<file path="src/rtl/bcd_to_binary.sv">
// Sequential packed-BCD to binary converter: one decimal digit per enabled clock,
// most significant digit first, with sticky bad-digit and overflow flags.
module bcd_to_binary #(
  parameter int unsigned DIGITS = 10,
  parameter int unsigned BIN_W  = 32
) (
  input  logic                  clk_i,
  input  logic                  rst_i,
  input  logic                  ce_i,
  input  logic                  start_i,
  input  logic [4*DIGITS-1:0]   dat_bcd_i,
  input  logic [3:0]            width_i,
  output logic [BIN_W-1:0]      dat_binary_o,
  output logic                  done_o,
  output logic                  busy_o,
  output logic                  err_digit_o,
  output logic                  err_ovf_o
);

  localparam int unsigned ACC_W    = BIN_W + 4;
  localparam int unsigned IDX_W    = (DIGITS > 1) ? $clog2(DIGITS) : 1;
  localparam logic [3:0]  DIGITS_W = 4'(DIGITS);

  typedef enum logic [1:0] {StIdle, StConv, StDone} state_e;

  state_e              state_q;
  logic [4*DIGITS-1:0] bcd_q;
  logic [IDX_W-1:0]    idx_q;
  logic [ACC_W-1:0]    acc_q;
  logic [BIN_W-1:0]    bin_q;
  logic                done_q;
  logic                busy_q;
  logic                err_digit_q;
  logic                err_ovf_q;

  logic [3:0]       w_eff;
  logic [3:0]       digit;
  logic [ACC_W-1:0] step;
  logic             err_digit_d;
  logic             err_ovf_d;

  always_comb begin
    w_eff = (width_i > DIGITS_W) ? DIGITS_W : width_i;
    digit = 4'd0;
    for (int k = 0; k < int'(DIGITS); k++) begin
      if (int'(idx_q) == k) digit = bcd_q[4*k +: 4];
    end
    // acc stays below 2^BIN_W until overflow is flagged, so *10+15 cannot wrap ACC_W bits
    step        = acc_q * ACC_W'(10) + ACC_W'(digit);
    err_digit_d = err_digit_q | (digit > 4'd9);
    err_ovf_d   = err_ovf_q | (|step[ACC_W-1:BIN_W]);
  end

  always_ff @(posedge clk_i or negedge rst_i) begin
    if (!rst_i) begin
      state_q     <= StIdle;
      bcd_q       <= '0;
      idx_q       <= '0;
      acc_q       <= '0;
      bin_q       <= '0;
      done_q      <= 1'b0;
      busy_q      <= 1'b0;
      err_digit_q <= 1'b0;
      err_ovf_q   <= 1'b0;
    end else if (ce_i) begin
      unique case (state_q)
        StIdle: begin
          if (start_i) begin
            // Zero width runs a single step on a cleared digit so latency is still one cycle
            bcd_q       <= (w_eff == 4'd0) ? '0 : dat_bcd_i;
            idx_q       <= (w_eff == 4'd0) ? '0 : IDX_W'(w_eff - 4'd1);
            acc_q       <= '0;
            err_digit_q <= 1'b0;
            err_ovf_q   <= 1'b0;
            busy_q      <= 1'b1;
            state_q     <= StConv;
          end
        end
        StConv: begin
          acc_q       <= step;
          err_digit_q <= err_digit_d;
          err_ovf_q   <= err_ovf_d;
          if (idx_q == '0) begin
            state_q <= StDone;
            done_q  <= 1'b1;
            if (err_digit_d)    bin_q <= '0;
            else if (err_ovf_d) bin_q <= '1;
            else                bin_q <= step[BIN_W-1:0];
          end else begin
            idx_q <= idx_q - IDX_W'(1);
          end
        end
        StDone: begin
          state_q <= StIdle;
          done_q  <= 1'b0;
          busy_q  <= 1'b0;
        end
        default: begin
          state_q <= StIdle;
          done_q  <= 1'b0;
          busy_q  <= 1'b0;
        end
      endcase
    end
  end

  assign dat_binary_o = bin_q;
  assign done_o       = done_q;
  assign busy_o       = busy_q;
  assign err_digit_o  = err_digit_q;
  assign err_ovf_o    = err_ovf_q;

endmodule
</file>
<file path="config.mk">
export PLATFORM = asap7
export DESIGN_NAME = bcd_to_binary
export DESIGN_NICKNAME = d
export VERILOG_FILES = /design/src/rtl/bcd_to_binary.sv
export SDC_FILE = /design/constraint.sdc
export NUM_CORES = 1
export LEC_CHECK = 0
export ABC_AREA = 1
export BUFFER_PORTS_ARGS = -buffer_cell BUFx4_ASAP7_75t_R
export CORE_ASPECT_RATIO = 0.8
export CORE_MARGIN = 1.2
export CORE_UTILIZATION = 50
export CORNER = TC
export DETAILED_ROUTE_END_ITERATION = 6
export PLACE_DENSITY = 0.7
export SKIP_CTS_REPAIR_TIMING = 1
export SLEW_MARGIN = 40
export SYNTH_ARGS = -nofsm -noshare
export SYNTH_HDL_FRONTEND = slang
export SYNTH_SLANG_ARGS = --single-unit
</file>
<file path="constraint.sdc">
# times in ps, capacitances in fF
create_clock -name clk_i -period 757 [get_ports clk_i]
set_clock_uncertainty 5 [all_clocks]
set_input_delay 0 -clock clk_i [delete_from_list [all_inputs] [get_ports clk_i]]
set_output_delay 0 -clock clk_i [all_outputs]
set_load 0.5 [all_outputs]
</file>
==> run metrics, run 1 <==
status=completed; P&R area growth vs syn=18.7%; CP Cell Sequence=NOR2x1 > INVx1 > NOR2x1 > FAx1 > INVx1 > MAJx2 > AOI21x1 > OAI21x1 > XOR2x2 > INVx2 > OAI21x1 > NOR2x1 > NAND2x2 > NOR2x1 > NAND2x1 > NOR2x1 > AND3x1 > OAI21x1 > BUFx6f > NOR3x1 > OAI21x1; Die X=between 20 and 25 um; num rows=60; critical path launch point type=register; RSZ-0062 raised after global routing=false; fmax=between 1000 and 1500 MHz; cell mode on critical path=NOR2x1; start point of the critical path=acc_q[2]; # port buffers=83; worst hold path type=primary input to register; Fin. Hold Viols=0; Vias=~13000; clock-pin transition on the worst setup and hold timing paths=14 ps; mean post-synth cell area=roughly 0.12 um2; synth unique cells=41; Worst Reg-to-Reg Cells=21; die height=18.9 um; Hold Path Depth=7; Syn Inst Count=about 1400; LEAKAGE=roughly 150 nW; Initial Util=0.512; CP peak stage delay=approximately 81 ps; worst vdd ir=around 4.6 mV; global-route wire length before repair=5730 um; share of cells above drive strength 1=0.305; Syn Std Cell Area=171 um2; WL final=approximately 4000 um; clk buf depth=2; worst path arrival time=~750 ps; ANT cells=0; yosys warns=1; Slew Viols, Final=0; Setup Viol. Count Final=0; CP required=813 ps; Final min period=a little under 700 ps; max cap viols=0; Power per Cell Area=between 10000 and 15000 nW/um2; r2r setup slk=just under 70 ps; Crit. End Element=register; placed cells=1658; Placer Congestion=0.597; WL/cell=roughly 2.1 um; vias in the first global route=10789; storage element area=between 40 and 50 um2; die area=437 um2; Hold Path End=done_o; Avg Vias per Cell=approximately 7.1; First DRT Iteration DRCs=between 200 and 250; antenna-violating nets left=0; Pre-antenna DRT Iters=4; CP max stage cell=DFFASRHQNx1; flops & latches, synth=approximately 120; Core ar.=334 um2; TritonCTS clock tree=built; num ports=84; CTS root buffer=BUFx4; share of the yosys chip area belonging to registers=0.259; period utilisation layout=0.910; R2R Path End=dat_binary_o[6]; Layout Nets=1787; hold wc startpoint=ce_i; commonest non-fill, non-tap cell in the layout=INVx1; reg2reg start=acc_q[2]; largest net degree at the start of global routing=a little over 70; number of remaining DRC errors=0; Total GRT Usage=0.102; fillcell total=between 1500 and 2000; Worst-Skew Late Latency=between 80 and 90 ps; worst-margin pin slew=around 220 ps; H-tree depth=4; clk sinks=around 120; Worst slew margin=0.323; Final Non-Filler Cells=1869; crit-path max FO=33; final setup TNS=0 ps; hpwl dp=~3000 um; area of the multi-input gates=around 110 um2; Remaining Overflow, GRT=0; worst setup path category=register to register; commonest non-fill, non-tap cells in the layout=INVx1, BUFx2, NOR2x1, NAND2x1; Num CTS Buffers=17
-- final cells by class --
cell class | instances | share of cell area
sequential | 117 | 0.218
clock buffer | 26 | 0.0239
tap | 120 | 0.0172
multi-input combinational | 997 | 0.552
inverter | 213 | 0.0467
timing repair buffer | 274 | 0.115
tie | 117 | 0.0252
clock inverter | 5 | 0.00201
-- worst max-delay path: cells and delay by family, from the launching register on --
family | cells | cell delay, ps
AND/OR/NAND/NOR | 9 | 229
AO/OA/AOI/OAI | 5 | 107
buffers and inverters | 4 | 90
flip-flops | 1 | 81
adder cells (fa/ha/maj) | 2 | 69
XOR/XNOR | 1 | 45
-- sequential cells by signal, indices dropped and copies added, names as in the netlist --
signal,count
err_digit_o,1
done_o,1
idx_q,4
bcd_q,40
busy_o,1
state_q,2
acc_q,35
dat_binary_o,32
err_ovf_o,1
-- kinds of logic after synthesis --
family / count (synthesis) / synth area share
adder cells (fa/ha/maj): 5 / 0.00469
flip-flops: 117 / 0.259
AND/OR/NAND/NOR: 514 / 0.302
other: 1 / 0.000256
XOR/XNOR: 147 / 0.138
buffers and inverters: 262 / 0.0854
AO/OA/AOI/OAI: 331 / 0.210
-- cell usage after synthesis --
library cell,number,area share
INVx1,203,0.052
NOR2x1,166,0.085
NAND2x1,146,0.075
DFFASRHQNx1,117,0.26
XOR2x2,113,0.11
AO21x1,111,0.057
OAI21x1,100,0.068
AOI21x1,60,0.041
AND3x1,59,0.030
NOR3x1,52,0.049
AND2x2,38,0.019
XNOR2x2,32,0.030
AO22x1,30,0.023
BUFx2,29,0.012
NAND3x1,26,0.024
OA21x2,15,0.0090
INVx2,10,0.0034
BUFx3,9,0.0046
NAND2x2,8,0.0068
OR3x1,7,0.0036
BUFx12f,6,0.0092
AO32x1,4,0.0027
NOR2x2,4,0.0034
OAI22x1,4,0.0034
AND4x1,3,0.0018
BUFx6f,3,0.0026
MAJx2,3,0.0023
OR4x1,3,0.0018
AO221x1,2,0.0017
BUFx4f,2,0.0014
FAx1,2,0.0024
AOI211x1,1,0.0010
AOI221x1,1,0.0012
AOI22x1,1,0.00085
NAND3x2,1,0.0017
OA211x2,1,0.00068
OA22x2,1,0.00085
OR2x2,1,0.00051
TIEHIx1,1,0.00026
XNOR2x1,1,0.0010
XOR2x1,1,0.0010
-- worst max-delay path by stage --
stage | end | slack, ps
after floorplan | dat_binary_o[2] | 155
after global placement | dat_binary_o[5] | 104
after detailed placement | dat_binary_o[6] | 92
after CTS | dat_binary_o[6] | 92
after global routing | dat_binary_o[6] | 49
final | dat_binary_o[6] | 68
-- per-layer routing --
| layer | track usage | vias to the layer above | wire [um] |
|---|---|---|---|
| M1 | - | 5015 | - |
| M2 | 0.279 | 7276 | 1640 |
| M3 | 0.177 | 856 | 1820 |
| M4 | 0.0298 | 84 | 442 |
| M5 | 0.0163 | 2 | 73 |
| M6 | 0 | 0 | 4 |
| M7 | 0 | - | 0 |
-- power by group --
| part | internal, W | total, W | switching, W |
|---|---|---|---|
| logic | 0.000632 | 0.00148 | 0.000851 |
| registers | 0.000304 | 0.000396 | 0.0000919 |
| clock network | 0.000133 | 0.000211 | 0.0000787 |
-- through the flow --
stage	hold slack [ps]	instance area, um2	util	total power (W)	setup WS [ps]
global route	1.06	203	0.608	0.00216	49.2
finish	2.05	203	0.608	0.00209	68.0
CTS	-71.0	189	0.567	0.00203	91.8
floorplan	-26.2	176	-	0.00167	155
detailed placement	21.1	184	0.551	0.00182	92.2
global placement	20.6	184	0.550	0.00181	104
(Power assumes the default switching activity.)
==> run 2: changes to the inputs <==
==> constraint.sdc (replaced) <==
# times in ps, capacitances in fF
create_clock -name clk_i -period 757 [get_ports clk_i]
set_clock_uncertainty 5 [all_clocks]
set_input_delay 189.25 -clock clk_i [delete_from_list [all_inputs] [get_ports clk_i]]
set_output_delay 189.25 -clock clk_i [all_outputs]
set_load 0.5 [all_outputs]
==> run 2 against run 1 <==
Combinational power is 3% lower. Non-clock buffer count fell by 179. Register-to-register slack barely moved. Design area decreased by 6.3%. Worst hold slack better by 55 ps. Die area did not move.
==> run metrics, run 2 (synthesized netlist as in run 1, its figures left out) <==
status=completed; die area=437 um2 (unchanged); number of remaining DRC errors=0 (unchanged); Worst slew margin=0.490 (+0.167); Worst Reg-to-Reg Cells=21 (unchanged); Core ar.=334 um2 (unchanged); WL final=3710 um (-6.7%); First DRT Iteration DRCs=201 (-14%); Hold Path End=acc_q[34]; global-route wire length before repair=5780 um (+0.91%); die height=18.9 um (unchanged); r2r setup slk=67 ps (about the same); period utilisation layout=0.912 (+0.00182); clk sinks=117 (unchanged); worst path arrival time=744 ps (-2 ps); num ports=84 (unchanged); sequential share of power=0.193 (+0.004); antenna-violating nets left=0 (unchanged); hold wc startpoint=acc_q[34]; Placement Setup Slack=94.3 ps (+2.11 ps); DP Area=184 um2 (-0.13%); Num CTS Buffers=17 (unchanged); reg2reg start=acc_q[2]; worst vdd ir=4.86 mV (+6.7%); Vias=12344 (-6.7%); P_int=0.00104 W (-2.3%); clock-pin transition on the worst setup and hold timing paths=14 ps (about the same); Core Util, Final=0.569 (-0.0386); Final min period=690 ps (+1.37 ps); Sw Pwr=0.00100 W (-1.8%); Slew Viols, Final=0 (unchanged); H-tree depth=4 (unchanged); Largest register FFs=40 (unchanged); worst hold path type=register to register; clock power share=0.109 (+0.008); Pre-antenna DRT Iters=4 (unchanged); largest reg by FF count=bcd_q; Hold Path Depth=1 (-6); Fin. Hold Viols=0 (unchanged); Crit. End Element=register; fmax=1450 MHz (-0.20%); worst setup path category=register to register; crit-path max FO=33 (unchanged); LEAKAGE=135 nW (-10%); clk buf depth=2 (unchanged); final setup TNS=0 ps (unchanged); ANT cells=0 (unchanged); largest net degree at the start of global routing=80 (+13%); Setup Viol. Count Final=0 (unchanged); commonest non-fill, non-tap cells in the layout=INVx1, NOR2x1, NAND2x1, DFFASRHQNx1, TIEHIx1; share of cells above drive strength 1=0.224 (-0.0804); Avg Vias per Cell=7.31 (+3.2%); R2R Path End=dat_binary_o[10]; P&R area growth vs syn=11.2%; Layout Nets=1608 (-10%); critical path launch point type=register; Worst-Skew Late Latency=85 ps (about the same); # port buffers=83 (unchanged); Power, Total=0.00205 W (-2.1%); vias in the first global route=10911 (+1.1%); RSZ-0062 raised after global routing=false; worst-margin pin slew=163 ps (-53.4 ps); Power per Cell Area=10800 nW/um2 (+4.6%); CP required=810 ps (-3 ps); Initial Util=0.512 (unchanged); num rows=60 (unchanged); Placer Congestion=0.600 (+0.45%); start point of the critical path=acc_q[2]; Total GRT Usage=0.102 (+0.000639); combinational share of power=0.699 (-0.010); commonest non-fill, non-tap cell in the layout=INVx1; hpwl dp=3030 um (-0.30%); WL/cell=2.20 um (+3.3%); Sw Ratio=0.490 (+0.00122); CTS root buffer=BUFx4; Die X=23.1 um (unchanged); Remaining Overflow, GRT=0 (unchanged); worst setup margin=66.7 ps (-1.37 ps); max cap viols=0 (unchanged); TritonCTS clock tree=built; Post-Layout Inst Area=190 um2 (-6.3%)
run 2: metrics by stage:
step | hold WS [ps] | cells
2_1_floorplan | 54.5 | 1493
3_3_place_gp | 58.0 | 1657
3_5_place_dp | 56.8 | 1657
4_1_cts | 56.8 | 1687
5_1_grt | 59.5 | 1689
6_report | 56.9 | 1689
run 2: routing by layer:
layer / track usage / routed length, um / vias up
M1: - / - / 4658
M2: 0.277 / 1620 / 6877
M3: 0.179 / 1620 / 722
M4: 0.0291 / 392 / 87
M5: 0.0198 / 85 / 0
M6: 0 / 0 / 0
M7: 0 / 0 / -
run 2: worst max-delay path by stage:
stage	slack (ps)	cells after the start	endpoint
finish	67	21	dat_binary_o[10]
global route	53	21	dat_binary_o[14]
CTS	86	21	dat_binary_o[14]
detailed placement	94	21	dat_binary_o[14]
global placement	106	21	dat_binary_o[14]
floorplan	155	22	dat_binary_o[2]
run 2: final cells by class:
| cell class | instances | area, um2 |
|---|---|---|
| clock buffers | 27 | 5.29 |
| clock inverters | 3 | 0.292 |
| fillers | 1789 | 144 |
| inverters | 213 | 9.46 |
| multi-input cells | 997 | 112 |
| flip-flops and latches | 117 | 44.4 |
| well taps | 120 | 3.50 |
| tie cells | 117 | 5.12 |
| repair buffers | 95 | 10.1 |
run 2: power groups by stage:
stage | registers [W] | logic, W | clock network (W)
after floorplan | 0.000366 | 0.00130 | 0
after global placement | 0.000398 | 0.00141 | 0
after detailed placement | 0.000399 | 0.00142 | 0
after CTS | 0.000396 | 0.00143 | 0.000224
after global routing | 0.000402 | 0.00149 | 0.000231
final | 0.000395 | 0.00143 | 0.000222
run 2: critical path, cell delays in order, from the launching register on:
cell         delay, ps
DFFASRHQNx1         81
NOR2x1              31
INVx1               17
NOR2x1              20
FAx1                34
INVx1               25
MAJx2               35
AOI21x1             33
OAI21x1             26
XOR2x2              45
INVx2               14
OAI21x1             13
NOR2x1              21
NAND2x2             25
NOR2x1              24
NAND2x1             22
NOR2x1              22
AND3x1              26
OAI21x1             17
BUFx6f              36
NOR3x1              37
OAI21x1             17
